This design was run with modified .lib files in place of the original ASAP7 PDK's. Gate delays, capacitances and power were changed (see the excerpt below), so these are not the results of the original ASAP7. The PDK's .lef, .gds and wire RC files are unchanged.

## src/rtl/ex_muldiv.sv

```systemverilog
// Multi-cycle MULT/MULTU/DIV/DIVU unit producing {hi, lo}; latency DATA_W+1 (div-by-zero 2, fast multiply 2).
// No backpressure on the result: ready_o pulses once; stallReq holds the pipeline while an op is in flight.
module ex_muldiv #(
    parameter int DATA_W   = 32,
    parameter bit MUL_FAST = 1'b0
) (
    input  logic                clk,
    input  logic                rst,
    input  logic                start_i,
    input  logic [1:0]          op_i,
    input  logic [DATA_W-1:0]   opdata1_i,
    input  logic [DATA_W-1:0]   opdata2_i,
    input  logic                annul_i,
    output logic [2*DATA_W-1:0] result_o,
    output logic                ready_o,
    output logic                div_by_zero_o,
    output logic                busy_o,
    output logic                stallReq
);

    localparam int CNT_W = (DATA_W > 2) ? $clog2(DATA_W) : 1;
    localparam logic [CNT_W-1:0] LAST = CNT_W'(DATA_W - 1);

    typedef enum logic [1:0] {
        IDLE  = 2'd0,
        RUN   = 2'd1,
        DZERO = 2'd2,
        DONE  = 2'd3
    } state_t;

    state_t              state_q, state_d;
    logic [CNT_W-1:0]    cnt_q, cnt_d;
    logic                is_div_q, is_div_d;
    logic                neg_lo_q, neg_lo_d;
    logic                neg_hi_q, neg_hi_d;
    logic [DATA_W-1:0]   hi_q, hi_d;
    logic [DATA_W-1:0]   lo_q, lo_d;
    logic [DATA_W-1:0]   opb_q, opb_d;
    logic                dz_q, dz_d;
    logic [2*DATA_W-1:0] result_q, result_d;

    logic                accept;
    logic                a_neg, b_neg;
    logic [DATA_W-1:0]   a_mag, b_mag;
    logic [DATA_W:0]     mul_sum;
    logic [DATA_W:0]     div_sh;
    logic                div_ge;
    logic [DATA_W-1:0]   div_diff;
    logic                load_res;
    logic [2*DATA_W-1:0] fix_res;

    always_comb begin
        state_d  = state_q;
        cnt_d    = cnt_q;
        is_div_d = is_div_q;
        neg_lo_d = neg_lo_q;
        neg_hi_d = neg_hi_q;
        hi_d     = hi_q;
        lo_d     = lo_q;
        opb_d    = opb_q;
        dz_d     = dz_q;
        result_d = result_q;
        load_res = 1'b0;
        fix_res  = '0;

        accept = (state_q == IDLE) && start_i && !annul_i;
        a_neg  = !op_i[0] && opdata1_i[DATA_W-1];
        b_neg  = !op_i[0] && opdata2_i[DATA_W-1];
        a_mag  = a_neg ? -opdata1_i : opdata1_i;
        b_mag  = b_neg ? -opdata2_i : opdata2_i;

        // Shift-add step: {hi, lo} holds partial product and remaining multiplier bits.
        mul_sum  = {1'b0, hi_q} + (lo_q[0] ? {1'b0, opb_q} : {(DATA_W+1){1'b0}});
        // Restoring step: hi is the partial remainder, lo shifts dividend out and quotient in.
        div_sh   = {hi_q, lo_q[DATA_W-1]};
        div_ge   = div_sh >= {1'b0, opb_q};
        div_diff = div_sh[DATA_W-1:0] - opb_q;

        case (state_q)
            IDLE: begin
                if (accept) begin
                    is_div_d = op_i[1];
                    neg_lo_d = a_neg ^ b_neg;
                    neg_hi_d = a_neg;
                    opb_d    = b_mag;
                    if (op_i[1] && (opdata2_i == '0)) begin
                        hi_d     = opdata1_i;
                        lo_d     = '1;
                        neg_lo_d = 1'b0;
                        neg_hi_d = 1'b0;
                        state_d  = DZERO;
                    end else if (MUL_FAST && !op_i[1]) begin
                        // Product is complete now; one RUN cycle remains to hit the 2-cycle latency.
                        {hi_d, lo_d} = {{DATA_W{1'b0}}, a_mag} * {{DATA_W{1'b0}}, b_mag};
                        cnt_d        = LAST;
                        state_d      = RUN;
                    end else begin
                        hi_d    = '0;
                        lo_d    = a_mag;
                        cnt_d   = '0;
                        state_d = RUN;
                    end
                end
            end
            RUN: begin
                if (is_div_q) begin
                    hi_d = div_ge ? div_diff : div_sh[DATA_W-1:0];
                    lo_d = {lo_q[DATA_W-2:0], div_ge};
                end else if (!MUL_FAST) begin
                    hi_d = mul_sum[DATA_W:1];
                    lo_d = {mul_sum[0], lo_q[DATA_W-1:1]};
                end
                cnt_d = cnt_q + 1'b1;
                if (cnt_q == LAST) begin
                    state_d  = DONE;
                    dz_d     = 1'b0;
                    load_res = 1'b1;
                end
            end
            DZERO: begin
                state_d  = DONE;
                dz_d     = 1'b1;
                load_res = 1'b1;
            end
            DONE: begin
                state_d = IDLE;
            end
            default: begin
                state_d = IDLE;
            end
        endcase

        if (annul_i) begin
            state_d  = IDLE;
            dz_d     = dz_q;
            load_res = 1'b0;
        end

        if (is_div_q) begin
            fix_res = {(neg_hi_q ? -hi_d : hi_d), (neg_lo_q ? -lo_d : lo_d)};
        end else begin
            fix_res = neg_lo_q ? -{hi_d, lo_d} : {hi_d, lo_d};
        end
        if (load_res) begin
            result_d = fix_res;
        end
    end

    always_ff @(posedge clk) begin
        if (rst) begin
            state_q  <= IDLE;
            cnt_q    <= '0;
            is_div_q <= 1'b0;
            neg_lo_q <= 1'b0;
            neg_hi_q <= 1'b0;
            hi_q     <= '0;
            lo_q     <= '0;
            opb_q    <= '0;
            dz_q     <= 1'b0;
            result_q <= '0;
        end else begin
            state_q  <= state_d;
            cnt_q    <= cnt_d;
            is_div_q <= is_div_d;
            neg_lo_q <= neg_lo_d;
            neg_hi_q <= neg_hi_d;
            hi_q     <= hi_d;
            lo_q     <= lo_d;
            opb_q    <= opb_d;
            dz_q     <= dz_d;
            result_q <= result_d;
        end
    end

    assign result_o      = result_q;
    assign ready_o       = (state_q == DONE);
    assign div_by_zero_o = (state_q == DONE) && dz_q;
    assign busy_o        = (state_q == RUN);
    assign stallReq      = accept || (state_q == RUN) || (state_q == DZERO);

endmodule

```

## config.mk

```make
export PLATFORM = asap7
export DESIGN_NAME = ex_muldiv
export DESIGN_NICKNAME = d
export VERILOG_FILES = /design/src/rtl/ex_muldiv.sv
export SDC_FILE = /design/constraint.sdc
export NUM_CORES = 1
export LEC_CHECK = 0
export BC_NLDM_LIB_FILES = /design/modified/asap7sc7p5t_AO_RVT_FF_nldm_211120.lib /design/modified/asap7sc7p5t_INVBUF_RVT_FF_nldm_220122.lib /design/modified/asap7sc7p5t_OA_RVT_FF_nldm_211120.lib /design/modified/asap7sc7p5t_SIMPLE_RVT_FF_nldm_211120.lib /design/modified/asap7sc7p5t_SEQ_RVT_FF_nldm_220123.lib
export BUFFER_PORTS_ARGS = -buffer_cell BUFx2_ASAP7_75t_R
export CAP_MARGIN = 10
export CORE_ASPECT_RATIO = 1.75
export CORE_MARGIN = 1.2
export CORE_UTILIZATION = 50
export CORNER = BC
export CTS_CLUSTER_DIAMETER = 20
export DETAILED_ROUTE_END_ITERATION = 7
export PLACE_DENSITY_LB_ADDON = 0.2
export SYNTH_ARGS = -nofsm -noshare
export SYNTH_HDL_FRONTEND = slang
export SYNTH_SLANG_ARGS = --single-unit
```

## constraint.sdc

```tcl
# times in ps, capacitances in fF
create_clock -name clk -period 700 [get_ports clk]
set_input_delay 35 -clock clk [delete_from_list [all_inputs] [get_ports clk]]
set_output_delay 35 -clock clk [all_outputs]
set_load 3 [all_outputs]
```

## asap7_excerpts/config.mk

```make
# Some lines of asap7/config.mk
# A value set with ?= is a default, which the design's own settings replace.
export DONT_USE_CELLS          = *x1p*_ASAP7* *xp*_ASAP7*
export DONT_USE_CELLS          += SDF* ICG*
export MIN_ROUTING_LAYER       ?= M2
export MIN_CLK_ROUTING_LAYER   ?= M4
export MAX_ROUTING_LAYER       ?= M7
```

## asap7_excerpts/tech.lef

```lef
# Some lines of asap7/lef/asap7_tech_1x_201209.lef
LAYER M2
  TYPE ROUTING ;
  DIRECTION HORIZONTAL ;
  WIDTH 0.018 ;
  PITCH 0.045 0.036 ;
END M2
LAYER M3
  TYPE ROUTING ;
  DIRECTION VERTICAL ;
  PITCH 0.036 ;
  WIDTH 0.018 ;
END M3
LAYER M4
  TYPE ROUTING ;
  DIRECTION HORIZONTAL ;
  PITCH 0.048 ;
  WIDTH 0.024 ;
END M4
LAYER M5
  TYPE ROUTING ;
  DIRECTION VERTICAL ;
  PITCH 0.048 ;
  WIDTH 0.024 ;
END M5
LAYER M6
  TYPE ROUTING ;
  DIRECTION HORIZONTAL ;
  PITCH 0.064 ;
  WIDTH 0.032 ;
END M6
LAYER M7
  TYPE ROUTING ;
  DIRECTION VERTICAL ;
  PITCH 0.064 ;
  WIDTH 0.032 ;
  TYPE ROUTING ;
  DIRECTION VERTICAL ;
END M7
# Some lines of asap7/lef/asap7sc7p5t_28_R_1x_220121a.lef
SITE asap7sc7p5t
  CLASS CORE ;
  SIZE 0.054 BY 0.270 ;
END asap7sc7p5t
```

## asap7_excerpts/setRC.tcl

```tcl
# Some lines of asap7/setRC.tcl
# kohm/um and fF/um, for estimates until the routed wires are extracted.
set_layer_rc -layer M2 -resistance 4.62311E-02 -capacitance 1.84542E-01
set_layer_rc -layer M3 -resistance 3.63251E-02 -capacitance 1.53955E-01
set_layer_rc -layer M4 -resistance 2.03083E-02 -capacitance 1.89434E-01
set_layer_rc -layer M5 -resistance 1.93005E-02 -capacitance 1.71593E-01
set_layer_rc -layer M6 -resistance 1.18619E-02 -capacitance 1.76146E-01
set_layer_rc -layer M7 -resistance 1.25311E-02 -capacitance 1.47030E-01
set_wire_rc -signal -resistance 3.23151E-02 -capacitance 1.73323E-01
set_wire_rc -clock -resistance 5.13971E-02 -capacitance 1.44549E-01
```

## asap7_excerpts/modified/cells.lib

```liberty
/* Modified .lib (not the original ASAP7 values) */
/* Excerpt of the modified library that the flow read. It holds, for a selection of cell families,
   the type with the most instances after synthesis. It also covers part of the worst setup path
   after synthesis. Delay tables are given for some arcs of that path, cut to the rows and columns
   near its slews and loads. Of an arc's conditions, only those that set its delay on the path are
   kept. The other tables are samples, cut to their first index points. Units and nominal
   conditions, the same in each file, are given once. Other cells, attributes and tables are
   omitted. */
/* /design/modified/asap7sc7p5t_AO_RVT_FF_nldm_211120.lib (modified) */
library (asap7sc7p5t_AO_RVT_FF_nldm_211120) {
  delay_model : table_lookup;
  capacitive_load_unit (1,ff);
  leakage_power_unit : "1pW";
  time_unit : "1ps";
  voltage_unit : "1V";
  nom_voltage : 0.77;
  lu_table_template (delay_template_7x7_x1) {
    variable_1 : input_net_transition;
    variable_2 : total_output_net_capacitance;
  }
  cell (AO21x1_ASAP7_75t_R) {
    area : 0.08748;
    leakage_power () {
      value : 95.9577;
    }
    pin (Y) {
      direction : output;
      function : "(A1 * A2) + (B)";
      max_capacitance : 46.08;
    }
    pin (A1) {
      direction : input;
      capacitance : 0.458806;
    }
    pin (A2) {
      direction : input;
      capacitance : 0.469288;
    }
    pin (B) {
      direction : input;
      capacitance : 0.469503;
    }
  }
  cell (AO221x1_ASAP7_75t_R) {
    area : 0.1458;
    pin (Y) {
      direction : output;
      function : "(A1 * A2) + (B1 * B2) + (C)";
      max_capacitance : 46.08;
      timing () {
        related_pin : "C";
        timing_sense : positive_unate;
        timing_type : combinational;
        when : "(A1 * !A2 * !B1 * !B2)";
        cell_rise (delay_template_7x7_x1) {
          index_1 ("5, 10, 20");
          index_2 ("0.72, 1.44");
          values ( \
            "9.30168, 10.8476", \
            "10.4271, 11.9703", \
            "12.3471, 13.8873" \
          );
        }
      }
    }
    pin (A1) {
      direction : input;
      capacitance : 0.388055;
    }
    pin (A2) {
      direction : input;
      capacitance : 0.362757;
    }
    pin (B1) {
      direction : input;
      capacitance : 0.422122;
    }
    pin (B2) {
      direction : input;
      capacitance : 0.397814;
    }
    pin (C) {
      direction : input;
      capacitance : 0.395465;
    }
  }
}
/* /design/modified/asap7sc7p5t_INVBUF_RVT_FF_nldm_220122.lib (modified) */
library (asap7sc7p5t_INVBUF_RVT_FF_nldm_211120) {
  lu_table_template (delay_template_7x7_x1) {
    variable_1 : input_net_transition;
    variable_2 : total_output_net_capacitance;
  }
  cell (BUFx2_ASAP7_75t_R) {
    area : 0.0729;
    leakage_power () {
      value : 165.259;
    }
    pin (Y) {
      direction : output;
      function : "A";
      max_capacitance : 92.16;
    }
    pin (A) {
      direction : input;
      capacitance : 0.502027;
    }
  }
  cell (BUFx3_ASAP7_75t_R) {
    area : 0.08748;
    pin (Y) {
      direction : output;
      function : "A";
      max_capacitance : 92.16;
      timing () {
        related_pin : "A";
        timing_sense : positive_unate;
        timing_type : combinational;
        cell_rise (delay_template_7x7_x1) {
          index_1 ("5, 10, 20");
          index_2 ("1.44, 2.88");
          values ( \
            "9.62725, 11.0147", \
            "10.8961, 12.2654", \
            "13.1352, 14.5208" \
          );
        }
      }
    }
    pin (A) {
      direction : input;
      capacitance : 0.603356;
    }
  }
  cell (INVx1_ASAP7_75t_R) {
    area : 0.04374;
    leakage_power () {
      value : 38.161;
    }
    pin (Y) {
      direction : output;
      function : "!A";
      max_capacitance : 46.08;
      timing () {
        related_pin : "A";
        timing_sense : negative_unate;
        timing_type : combinational;
        cell_rise (delay_template_7x7_x1) {
          index_1 ("5, 10, 20");
          index_2 ("0.72, 1.44, 2.88");
          values ( \
            "6.38359, 8.81087, 13.5639", \
            "8.20021, 10.8778, 15.6094", \
            "10.7711, 14.3277, 19.9321" \
          );
        }
      }
    }
    pin (A) {
      direction : input;
      capacitance : 0.629019;
    }
  }
}
/* /design/modified/asap7sc7p5t_OA_RVT_FF_nldm_211120.lib (modified) */
library (asap7sc7p5t_OA_RVT_FF_nldm_211120) {
  lu_table_template (delay_template_7x7_x1) {
    variable_1 : input_net_transition;
    variable_2 : total_output_net_capacitance;
  }
  power_lut_template (power_template_7x7_x1) {
    variable_1 : input_transition_time;
    variable_2 : total_output_net_capacitance;
  }
  cell (OA211x2_ASAP7_75t_R) {
    area : 0.11664;
    leakage_power () {
      value : 223.036;
    }
    pin (Y) {
      direction : output;
      function : "(A1 * B * C) + (A2 * B * C)";
      max_capacitance : 92.16;
      timing () {
        related_pin : "A2";
        timing_sense : positive_unate;
        timing_type : combinational;
        cell_rise (delay_template_7x7_x1) {
          index_1 ("5, 10, 20, 40");
          index_2 ("1.44, 2.88");
          values ( \
            "19.8567, 22.907", \
            "21.1185, 24.1224", \
            "24.0926, 27.076", \
            "28.4675, 31.5263" \
          );
        }
      }
      internal_power () {
        related_pin : "C";
        when : "(!A1 * A2 * B)";
        rise_power (power_template_7x7_x1) {
          index_1 ("5, 10, 20");
          index_2 ("1.44, 2.88");
          values ( \
            "0.258802, 0.265568", \
            "0.256402, 0.262939", \
            "0.253423, 0.258945" \
          );
        }
      }
    }
    pin (A1) {
      direction : input;
      capacitance : 0.487049;
    }
    pin (A2) {
      direction : input;
      capacitance : 0.513377;
    }
    pin (B) {
      direction : input;
      capacitance : 0.393315;
    }
    pin (C) {
      direction : input;
      capacitance : 0.402535;
    }
  }
}
/* /design/modified/asap7sc7p5t_SIMPLE_RVT_FF_nldm_211120.lib (modified) */
library (asap7sc7p5t_SIMPLE_RVT_FF_nldm_250407) {
  lu_table_template (delay_template_7x7) {
    variable_1 : input_net_transition;
    variable_2 : total_output_net_capacitance;
  }
  power_lut_template (power_template_7x7) {
    variable_1 : input_transition_time;
    variable_2 : total_output_net_capacitance;
  }
  cell (AND2x2_ASAP7_75t_R) {
    area : 0.08748;
    cell_leakage_power : 171.812;
    leakage_power () {
      value : 171.812;
    }
    pin (Y) {
      direction : output;
      function : "(A * B)";
      max_capacitance : 92.16;
    }
    pin (A) {
      direction : input;
      capacitance : 0.446766;
    }
    pin (B) {
      direction : input;
      capacitance : 0.455839;
    }
  }
  cell (AND5x1_ASAP7_75t_R) {
    area : 0.11664;
    pin (Y) {
      direction : output;
      function : "(A * B * C * D * E)";
      max_capacitance : 368.64;
      timing () {
        related_pin : "E";
        timing_sense : positive_unate;
        timing_type : combinational;
        cell_rise (delay_template_7x7) {
          index_1 ("10, 20");
          index_2 ("5.76, 11.52");
          values ( \
            "53.5546, 72.9667", \
            "54.7893, 74.2005" \
          );
        }
      }
    }
    pin (A) {
      direction : input;
      capacitance : 0.446967;
    }
    pin (B) {
      direction : input;
      capacitance : 0.411621;
    }
    pin (C) {
      direction : input;
      capacitance : 0.410505;
    }
    pin (D) {
      direction : input;
      capacitance : 0.41025;
    }
    pin (E) {
      direction : input;
      capacitance : 0.44272;
    }
  }
  cell (FAx1_ASAP7_75t_R) {
    area : 0.20412;
    pin (CON) {
      direction : output;
      function : "(!A * !B) + (!A * !CI) + (!B * !CI)";
      max_capacitance : 46.08;
      timing () {
        related_pin : "B";
        timing_sense : negative_unate;
        timing_type : combinational;
        when : "(!A * CI)";
        cell_rise (delay_template_7x7) {
          index_1 ("10, 20");
          index_2 ("1.44, 2.88, 5.76");
          values ( \
            "14.3472, 19.6977, 30.1989", \
            "16.4413, 21.8302, 32.391" \
          );
        }
      }
    }
    pin (SN) {
      direction : output;
      function : "(A * B * !CI) + (A * !B * CI) + (!A * B * CI) + (!A * !B * !CI)";
      max_capacitance : 46.08;
    }
    pin (A) {
      direction : input;
      capacitance : 2.00241;
    }
    pin (B) {
      direction : input;
      capacitance : 2.19714;
    }
    pin (CI) {
      direction : input;
      capacitance : 1.61826;
    }
  }
  cell (MAJx2_ASAP7_75t_R) {
    area : 0.13122;
    cell_leakage_power : 187.984;
    leakage_power () {
      value : 187.984;
    }
    pin (Y) {
      direction : output;
      function : "(A * B) + (A * C) + (B * C)";
      max_capacitance : 92.16;
    }
    pin (A) {
      direction : input;
      capacitance : 0.646887;
    }
    pin (B) {
      direction : input;
      capacitance : 1.22569;
    }
    pin (C) {
      direction : input;
      capacitance : 1.05552;
    }
  }
  cell (NAND2x1_ASAP7_75t_R) {
    area : 0.08748;
    cell_leakage_power : 107.344;
    leakage_power () {
      value : 107.344;
    }
    pin (Y) {
      direction : output;
      function : "(!A) + (!B)";
      max_capacitance : 46.08;
      timing () {
        related_pin : "A";
        timing_sense : negative_unate;
        timing_type : combinational;
        cell_rise (delay_template_7x7) {
          index_1 ("5, 10");
          index_2 ("0.72, 1.44, 2.88");
          values ( \
            "9.15083, 11.5135, 16.1062", \
            "11.0849, 13.4617, 18.0856" \
          );
        }
      }
    }
    pin (A) {
      direction : input;
      capacitance : 1.02503;
    }
    pin (B) {
      direction : input;
      capacitance : 1.02652;
    }
  }
  cell (NOR2x1_ASAP7_75t_R) {
    area : 0.08748;
    cell_leakage_power : 57.7999;
    leakage_power () {
      value : 57.7999;
    }
    pin (Y) {
      direction : output;
      function : "(!A * !B)";
      max_capacitance : 46.08;
      timing () {
        related_pin : "A";
        timing_sense : negative_unate;
        timing_type : combinational;
        cell_rise (delay_template_7x7) {
          index_1 ("5, 10, 20");
          index_2 ("0.72, 1.44, 2.88");
          values ( \
            "7.75681, 9.91643, 14.1404", \
            "9.1501, 11.3786, 15.6237", \
            "10.9451, 13.6021, 18.3191" \
          );
        }
      }
    }
    pin (A) {
      direction : input;
      capacitance : 0.751714;
    }
    pin (B) {
      direction : input;
      capacitance : 0.761891;
    }
  }
  cell (OR3x1_ASAP7_75t_R) {
    area : 0.08748;
    cell_leakage_power : 97.561;
    leakage_power () {
      value : 97.561;
    }
    pin (Y) {
      direction : output;
      function : "(A) + (B) + (C)";
      max_capacitance : 46.08;
    }
    pin (A) {
      direction : input;
      capacitance : 0.588326;
    }
    pin (B) {
      direction : input;
      capacitance : 0.551868;
    }
    pin (C) {
      direction : input;
      capacitance : 0.581641;
    }
  }
  cell (OR4x1_ASAP7_75t_R) {
    area : 0.10206;
    pin (Y) {
      direction : output;
      function : "(A) + (B) + (C) + (D)";
      max_capacitance : 46.08;
      timing () {
        related_pin : "D";
        timing_sense : positive_unate;
        timing_type : combinational;
        cell_rise (delay_template_7x7) {
          index_1 ("5, 10, 20, 40");
          index_2 ("1.44, 2.88, 5.76");
          values ( \
            "14.8425, 19.2819, 27.8251", \
            "16.5644, 20.9931, 29.5499", \
            "19.3565, 23.7955, 32.3533", \
            "23.039, 27.4843, 36.0914" \
          );
        }
      }
    }
    pin (A) {
      direction : input;
      capacitance : 0.591237;
    }
    pin (B) {
      direction : input;
      capacitance : 0.552281;
    }
    pin (C) {
      direction : input;
      capacitance : 0.551101;
    }
    pin (D) {
      direction : input;
      capacitance : 0.567399;
    }
  }
  cell (XNOR2x2_ASAP7_75t_R) {
    area : 0.16038;
    cell_leakage_power : 259.333;
    leakage_power () {
      value : 259.333;
    }
    pin (Y) {
      direction : output;
      function : "(A * B) + (!A * !B)";
      max_capacitance : 92.16;
      timing () {
        related_pin : "A";
        timing_sense : non_unate;
        timing_type : combinational;
        cell_rise (delay_template_7x7) {
          index_1 ("5, 10, 20");
          index_2 ("1.44, 2.88, 5.76");
          values ( \
            "21.7721, 24.1528, 28.4272", \
            "22.9852, 25.3717, 29.6417", \
            "25.1085, 27.4919, 31.773" \
          );
        }
      }
      internal_power () {
        related_pin : "B";
        rise_power (power_template_7x7) {
          index_1 ("5, 10, 20");
          index_2 ("1.44, 2.88, 5.76");
          values ( \
            "0.755943, 0.767873, 0.777998", \
            "0.748722, 0.759938, 0.770682", \
            "0.744344, 0.755784, 0.766628" \
          );
        }
      }
    }
    pin (A) {
      direction : input;
      capacitance : 0.865792;
    }
    pin (B) {
      direction : input;
      capacitance : 0.811472;
    }
  }
}
/* /design/modified/asap7sc7p5t_SEQ_RVT_FF_nldm_220123.lib (modified) */
library (asap7sc7p5t_SEQ_RVT_FF_nldm_220123) {
  lu_table_template (delay_template_7x7) {
    variable_1 : input_net_transition;
    variable_2 : total_output_net_capacitance;
  }
  power_lut_template (passive_power_template_7x1) {
    variable_1 : input_transition_time;
  }
  cell (DFFHQNx1_ASAP7_75t_R) {
    area : 0.2916;
    leakage_power () {
      value : 164.261;
    }
    pin (QN) {
      direction : output;
      function : "IQN";
      max_capacitance : 46.08;
      timing () {
        related_pin : "CLK";
        timing_sense : non_unate;
        timing_type : rising_edge;
        cell_fall (delay_template_7x7) {
          index_1 ("5, 10, 20");
          index_2 ("0.72, 1.44");
          values ( \
            "25.4546, 28.2733", \
            "26.6593, 29.4805", \
            "28.8042, 31.6261" \
          );
        }
      }
    }
    pin (CLK) {
      direction : input;
      capacitance : 0.52201;
      internal_power () {
        when : "(!D * !QN)";
        fall_power (passive_power_template_7x1) {
          index_1 ("5, 10");
          values ( \
            "0.532855, 0.528554" \
          );
        }
      }
    }
    pin (D) {
      direction : input;
      capacitance : 0.62135;
    }
    ff (IQN,IQNN) {
      clocked_on : "CLK";
      next_state : "!D";
    }
  }
}
```

Results with the modified .lib:
# --- Word-level counts from Yosys, hierarchy flattened ---
# Index checks and enable logic that the tools add are counted.
classes:
  muxes: 30
  magnitude_cmp: 1
  n_reduce_logical: 19
  add_sub_neg: 8
  eq_ne: 7
  bitwise_logic: 2
ops:
  columns: ["op", "n"]
  rows:
  - ["two-way mux 32 bit", 12]
  - ["two-way mux 64 bit", 2]
  - ["negation 32 bit", 4]
  - ["one-hot mux 32 bit (2 select lines)", 2]
  - ["negation 64 bit", 1]
  - ["adder 32 x 32 -> 33 bit", 1]
  - [">= comparator 33 x 32 -> 1 bit", 1]
  - ["zero test 32 bit", 1]
  - ["subtractor 32 bit", 1]
  - ["two-way mux 5 bit", 2]
  - ["one-hot mux 5 bit (2 select lines)", 1]
  - ["one-hot mux 2 bit (4 select lines)", 1]
  - ["logical AND 1 bit", 6]
  - ["two-way mux 2 bit", 3]
  - ["AND reduction 3 bit", 2]
  - ["adder 5 x 1 -> 5 bit (second input constant)", 1]
  - ["== test 5 bit (second input constant)", 1]
  - ["two-way mux 1 bit", 5]
  - ["== test 2 bit (second input constant)", 2]
  - ["inequality test 2 bit (second input constant)", 2]
  - ["one-hot mux 1 bit (2 select lines)", 2]
  - ["AND reduction 2 bit", 2]
  - ["nonzero test 2 bit", 2]
  - ["== test 2 x 1 -> 1 bit (second input constant)", 1]
  - ["7 further kinds", 9]
word_totals:
  out_inout_bits: 68
  regBits: 171
  wordCells: 77

# --- Longest topological paths before layout ---
depth:
  word_depth: 9
  mapped_depth: 22

# --- Least setup slack after synthesis ---
# No wires, ideal clock.
synth_timing:
  kind: "register to register"
  start: "reg lo_q[0]"
  end: "reg result_q[63] (netlist: result_o[63])"
  path_buffers: 7
  slack_ps: 187.8
  required_ps: 688.3
  stages_incl_launch_ff: 23
  t_arrival_ps: 500.6
  synth_period_minus_slack_ps: 512.2
  setup_ps: 11.7
  path_cell_list: "DFFHQNx1 -> BUFx2 -> BUFx2 -> BUFx2 -> BUFx2 -> BUFx2 -> BUFx2 -> OR2x2 -> FAx1 -> AND3x1 -> OR4x1 -> AND4x1 -> OA211x2 -> OA211x2 -> OR3x1 -> OA21x2 -> AND3x4 -> AND4x1 -> AND5x1 -> OA211x2 -> OA211x2 -> AO221x1 -> BUFx3"
synth_via:
  elab_chain_cells: 7
  elab_cells_between_ends: 12
synth_rtl:
  columns: ["element", "line", "rtl"]
  rows:
  - ["from (decl)", "37", "logic [DATA_W-1:0] lo_q, lo_d;"]
  - ["from (signal assigned)", "168", "lo_q <= lo_d;"]
  - ["two-way mux 32 bit", "73", "mul_sum = {1'b0, hi_q} + (lo_q[0] ? {1'b0, opb_q} : {(DATA_W+1){1'b0}});"]
  - ["adder 32 x 32 -> 33 bit", "73", null]
  - ["two-way mux 32 bit", "106", "if (is_div_q) begin"]
  - ["one-hot mux 32 bit (2 select lines)", "79", "case (state_q)"]
  - ["negation 64 bit or negation 32 bit (tied branches)", "142, 140", null]
  - ["two-way mux 64 bit or two-way mux 32 bit (tied branches)", "142, 140", null]
  - ["two-way mux 64 bit *", "139", "if (is_div_q) begin"]
  - ["to (signal assigned)", "171", "result_q <= result_d;"]
  - ["to (decl)", "40", "logic [2*DATA_W-1:0] result_q, result_d;"]
# Mark *: on every way between the ends. The rest lies on a longest branch, timed or not.
# A chain may end at the register's enable or synchronous reset.

# --- Worst setup path after layout ---
layout_timing:
  start: "reg hi_q[8]"
  end: "reg result_q[44] (netlist: result_o[44])"
layout_via:
  elab_chain_cells: 7
  elab_cells_between_ends: 14
layout_rtl:
  columns: ["element", "line", "rtl"]
  rows:
  - ["from (decl)", "36", "logic [DATA_W-1:0] hi_q, hi_d;"]
  - ["from (signal assigned)", "167", "hi_q <= hi_d;"]
  - ["subtractor 32 bit or >= comparator 33 x 32 -> 1 bit (tied branches)", "77, 76", null]
  - ["two-way mux 32 bit", "107", "hi_d = div_ge ? div_diff : div_sh[DATA_W-1:0];"]
  - ["two-way mux 32 bit", "106", null]
  - ["one-hot mux 32 bit (2 select lines)", "79", null]
  - ["negation 64 bit or negation 32 bit (tied branches)", "142, 140", null]
  - ["two-way mux 64 bit or two-way mux 32 bit (tied branches)", "142, 140", null]
  - ["two-way mux 64 bit *", "139", null]
# Marks and branches as above.

# --- Cells and area after synthesis, for the excerpt's cell types ---
synth_cell_usage:
  columns: ["cell_type", "n", "total_area_um2"]
  rows:
  - ["AND2x2", 190, 16.621]
  - ["AO21x1", 178, 15.571]
  - ["BUFx2", 174, 12.685]
  - ["DFFHQNx1", 171, 49.864]
  - ["OA211x2", 157, 18.312]
  - ["NAND2x1", 153, 13.384]
  - ["INVx1", 150, 6.561]
  - ["XNOR2x2", 146, 23.415]
  - ["NOR2x1", 142, 12.422]
  - ["OR3x1", 88, 7.698]
  - ["OR4x1", 31, 3.164]
  - ["AO221x1", 24, 3.499]
  - ["MAJx2", 19, 2.493]
  - ["AND5x1", 14, 1.633]
  - ["BUFx3", 8, 0.700]
  - ["FAx1", 2, 0.408]
  - ["other types (36)", 851, 110.327]
  - ["total", 2498, 298.759]

# --- Slew, load and delay along the worst setup path after synthesis ---
# No wires, ideal clock.
synth_launch:
  kind: "register to register"
  launch_clk_at_ps: 0.0
synth_arcs:
  columns: ["cell_type", "arc", "edge_in_out", "in_slew_ps", "load_fF", "cell_delay_ps"]
  rows:
  - ["DFFHQNx1", "CLK -> QN", "rise -> fall", 0.0, 0.50, 23.4]
  - ["BUFx2", "A -> Y", "fall -> fall", 9.1, 5.44, 16.9]
  - ["BUFx2", "A -> Y", "fall -> fall", 13.7, 7.09, 19.7]
  - ["BUFx2", "A -> Y", "fall -> fall", 17.0, 5.10, 18.6]
  - ["BUFx2", "A -> Y", "fall -> fall", 13.1, 5.57, 18.1]
  - ["BUFx2", "A -> Y", "fall -> fall", 14.0, 6.83, 19.6]
  - ["BUFx2", "A -> Y", "fall -> fall", 16.5, 7.38, 20.8]
  - ["OR2x2", "B -> Y", "fall -> fall", 17.6, 2.20, 23.7]
  - ["FAx1", "B -> CON", "fall -> rise", 11.1, 2.18, 17.3]
  - ["AND3x1", "C -> Y", "rise -> rise", 29.7, 1.12, 26.0]
  - ["OR4x1", "D -> Y", "rise -> rise", 14.9, 1.83, 19.1]
  - ["AND4x1", "B -> Y", "rise -> rise", 15.1, 2.10, 33.4]
  - ["OA211x2", "A1 -> Y", "rise -> rise", 22.7, 3.94, 30.2]
  - ["OA211x2", "A1 -> Y", "rise -> rise", 18.6, 0.57, 22.5]
  - ["OR3x1", "C -> Y", "rise -> rise", 8.0, 0.58, 12.7]
  - ["OA21x2", "A2 -> Y", "rise -> rise", 6.9, 2.89, 19.2]
  - ["AND3x4", "B -> Y", "rise -> rise", 13.6, 3.93, 28.3]
  - ["AND4x1", "C -> Y", "rise -> rise", 14.7, 1.47, 31.3]
  - ["AND5x1", "E -> Y", "rise -> rise", 18.6, 1.03, 38.7]
  - ["OA211x2", "A2 -> Y", "rise -> rise", 17.3, 1.21, 22.8]
  - ["OA211x2", "A1 -> Y", "rise -> rise", 10.0, 0.39, 19.7]
  - ["AO221x1", "C -> Y", "rise -> rise", 7.4, 0.60, 9.6]
  - ["BUFx3", "A -> Y", "rise -> rise", 6.3, 0.62, 9.2]
synth_path_end:
  t_arrival_ps: 500.6
  required_ps: 688.3
  slack_ps: 187.8

Results with the modified .lib:
==> results.md <==
- All-Layer GR Usage: 15.0%
- CP Buf/Inv Count: 2
- Clock Root Buffer: BUFx8
- Hold WC Path Type: input pin to flip-flop
- Vias/cell: 9.06
- Final Skew: 6.57 ps
- Layout area overhead: 4.44%
- First-pass GRT wire length: 13.3 mm
- Drt pass-1 iters: 4
- Post-Syn Nets: 2,570
- Fillers: 3,210
- Combinational share of power: 33.5%
- Fin cells: 2,733
- CTS tree: done
- Core region area: 592 µm²
- Largest stage delay on the critical path: 68 ps
- Leak: 0.352 µW
- Clock Latency Late Sink: 51 ps
- Power Internal: 679 µW
- M3 routed WL: 5.01 mm
- Setup TNS: 0 ps
- Multi-input gate area: 227 µm²
- DRT iter0 DRCs: 551
- Worst EP required: 739 ps
- Die Area: 725 µm²
- Psw: 405 µW
- GRT overflow: 0
- H-tree depth: 4
- Max-slew violation count: 0
- Post-CTS Hold Buffers: 0
- Antenna Cells: 0
- Row cnt: 119
- Dpl cells: 2,701
- Final Setup Violations: 0
- Period minus WS final: 538 ps
- Clock power share: 37.6%
- Seq cells post-synth: 171
- DRT M2 WL: 2.76 mm
- Detail Route Antenna Nets: 0
- Post-Synthesis Cells: 2,498
- Most frequent CP cell: OA211x2
- Max Fclk: 1.86 GHz
- RSZ-0062 raised after global routing: false
- Peak supply drop: 1980 µV
- Net Sw Frac: 37.4%
- Distinct cells, synth: 52
- Die width: 20.9 µm
- Final period utilization: 76.9%
- Worst Tran Pin Value: 223 ps
- Setup Fix Bufs, Post-CTS: 0
- Synth warn: 1
- Setup Crit Path Kind: flip-flop to flip-flop
- CP Capture Type: flip-flop
- Post-synthesis sequential area ratio: 16.7%
- Ports: 138
- Clk sinks: 171
- Largest net degree at the start of global routing: 82
- Async S/R FF share, synth: 0%
- Post-DP HPWL: 7.37 mm
- Slew headroom: 30.4%
- WL M4: 847 µm
- CP arrival: 577 ps
- Reg power frac: 29.0%
- Crit path max-delay family: compound AO/OA/AOI/OAI gates
- Die Ht: 34.7 µm
- Top_reg_cell synth: DFFHQNx1
- Power Density: 3480 mW/mm²
- Vias: 24,800
- Initial core utilization: 50.5%
- Number of global-route vias before repair: 22,100
- Nature of the critical path startpoint: flip-flop
- Critical Path Fanout Max: 17
- Clk buf depth: 2
- Clk slew on worst S/H paths: 12 ps
- Drt drc: 0
- Register area: 49.9 µm²
- Number of port buffers: 137
- GPL Wtd Cong: 0.642
- NumNets Final: 2,554
- DR WL/cell: 3.42 µm
- Avg Cell Area, Syn: 0.120 µm²
- Post-Syn Area: 299 µm²
- Max-cap violations: 0
- Status: completed
- Final hold viol count: 0
- CTS resizes: 0
- Cts bufs inserted: 17
- Drt total wl: 9.36 mm
- CP Cell Sequence: INVx2 -> OA211x2 -> OA21x2 -> OA211x2 -> OAI21x1 -> AND4x1 -> BUFx3 -> OA211x2 -> AND5x2 -> AND3x2 -> AND4x1 -> OA21x2 -> AO22x1 -> XOR2x1 -> OA211x2
- Slowest CP cell: AND4x1
- Share of cells above drive strength 1: 44.6%
## tightest hold or removal path, stage by stage
cell and delay (ps):
BUFx2 10, XOR2x2 17, AOI21x1 4
## cells in the mapped netlist, types with 40 or more instances
master | count | share of area [%]
AO31x2 | 40 | 3.1
AND3x1 | 100 | 2.9
NAND2x1 | 153 | 4.5
AOI21x1 | 43 | 1.7
AND4x1 | 57 | 1.9
INVx1 | 150 | 2.2
AO21x1 | 178 | 5.2
OAI21x1 | 43 | 1.7
OA211x2 | 157 | 6.1
OR2x2 | 80 | 2.3
BUFx2 | 174 | 4.2
AO32x1 | 44 | 1.7
NOR2x1 | 142 | 4.2
DFFHQNx1 | 171 | 17
OR3x1 | 88 | 2.6
XOR2x2 | 74 | 4.0
AND2x2 | 190 | 5.6
OA21x2 | 120 | 4.1
XNOR2x2 | 146 | 7.8
## placed cells by master, fill, tap and decap left out, drive strengths merged, types with 32 or more instances in the layout
| master | count |
|---|---|
| NOR2 | 142 |
| BUF | 179 |
| INV | 157 |
| XOR2 | 77 |
| OR2 | 81 |
| AO32 | 44 |
| OR3 | 92 |
| AND4 | 63 |
| OA21 | 120 |
| OAI21 | 43 |
| AO21 | 178 |
| DFFHQN | 171 |
| AND3 | 105 |
| AOI21 | 43 |
| AND2 | 191 |
| OA211 | 157 |
| NAND2 | 153 |
| OR4 | 32 |
| AO31 | 40 |
| XNOR2 | 146 |
## worst paths after layout
path / end / slack, ps / cells past startpoint / start
worst min-delay path: opb_q[26]$_SDFFE_PP0P_ / 7 / 3 / opdata2_i[26]
worst min register to register: result_o[51]$_SDFFE_PP0P_ / 39 / 2 / result_o[51]$_SDFFE_PP0P_
worst max-delay path: result_o[44]$_SDFFE_PP0P_ / 162 / 15 / hi_q[8]$_SDFF_PP0_
worst max register to register: result_o[44]$_SDFFE_PP0P_ / 162 / 15 / hi_q[8]$_SDFF_PP0_
## stage by stage
stage / utilization [%] / instance area [µm²] / power (µW) / setup WS, ps / hold WS, ps
finish: 52.7 / 312 / 1080 / 162 / 6.53
floorplan: - / 299 / 617 / 188 / 37.1
detailed placement: 51.2 / 303 / 678 / 171 / 38.3
global route: 52.7 / 312 / 1110 / 155 / 5.09
CTS: 52.7 / 312 / 1080 / 173 / 2.10
global placement: 51.2 / 303 / 675 / 174 / 38.6
## cell families (layout without fill, tap and decap cells)
kind of cell             count (synthesis)  in the layout  share of synthesized area (%)
AND/OR/NAND/NOR                        923            923                           28.9
AO/OA/AOI/OAI                          815            815                           34.2
buffers and inverters                  345            342                           7.19
XOR/XNOR                               223            223                           12.0
flip-flops                             171            171                           16.7
adder cells (fa/ha/maj)                 21             21                          0.971
## state kept, by name, indices dropped and copies added, names as in the netlist
register,count
opb_q,32
hi_q,32
neg_hi_q,1
dz_q,1
state_q,2
is_div_q,1
result_o,64
neg_lo_q,1
lo_q,32
cnt_q,5
## per-layer routing
metal / GRT usage, % / up-vias / share of wire (%)
M1: - / 9000 / -
M2: 27.7 / 13600 / 30
M3: 34.4 / 1820 / 54
M4: 2.40 / 300 / 9.1
M5: 7.74 / 8 / 7.5
M6: 0.00858 / 8 / 0.011
M7: 0.532 / - / 0.43
## power by group through the flow
stage | registers, µW | logic, µW | clock network [µW]
2_1_floorplan | 302 | 315 | 0
4_1_cts | 314 | 358 | 409
5_1_grt | 315 | 374 | 418
3_3_place_gp | 321 | 353 | 0
3_5_place_dp | 321 | 357 | 0
6_report | 314 | 363 | 407
## layout make-up
cell class,instances,area share [%]
Tap cell,238,2.22
Clock buffer,22,2.08
Sequential cell,171,16.0
Inverter,153,2.17
Multi-Input combinational cell,1982,72.9
Clock inverter,10,0.766
Timing Repair Buffer,157,3.89
Note: power is estimated with default switching activity, not from simulation.
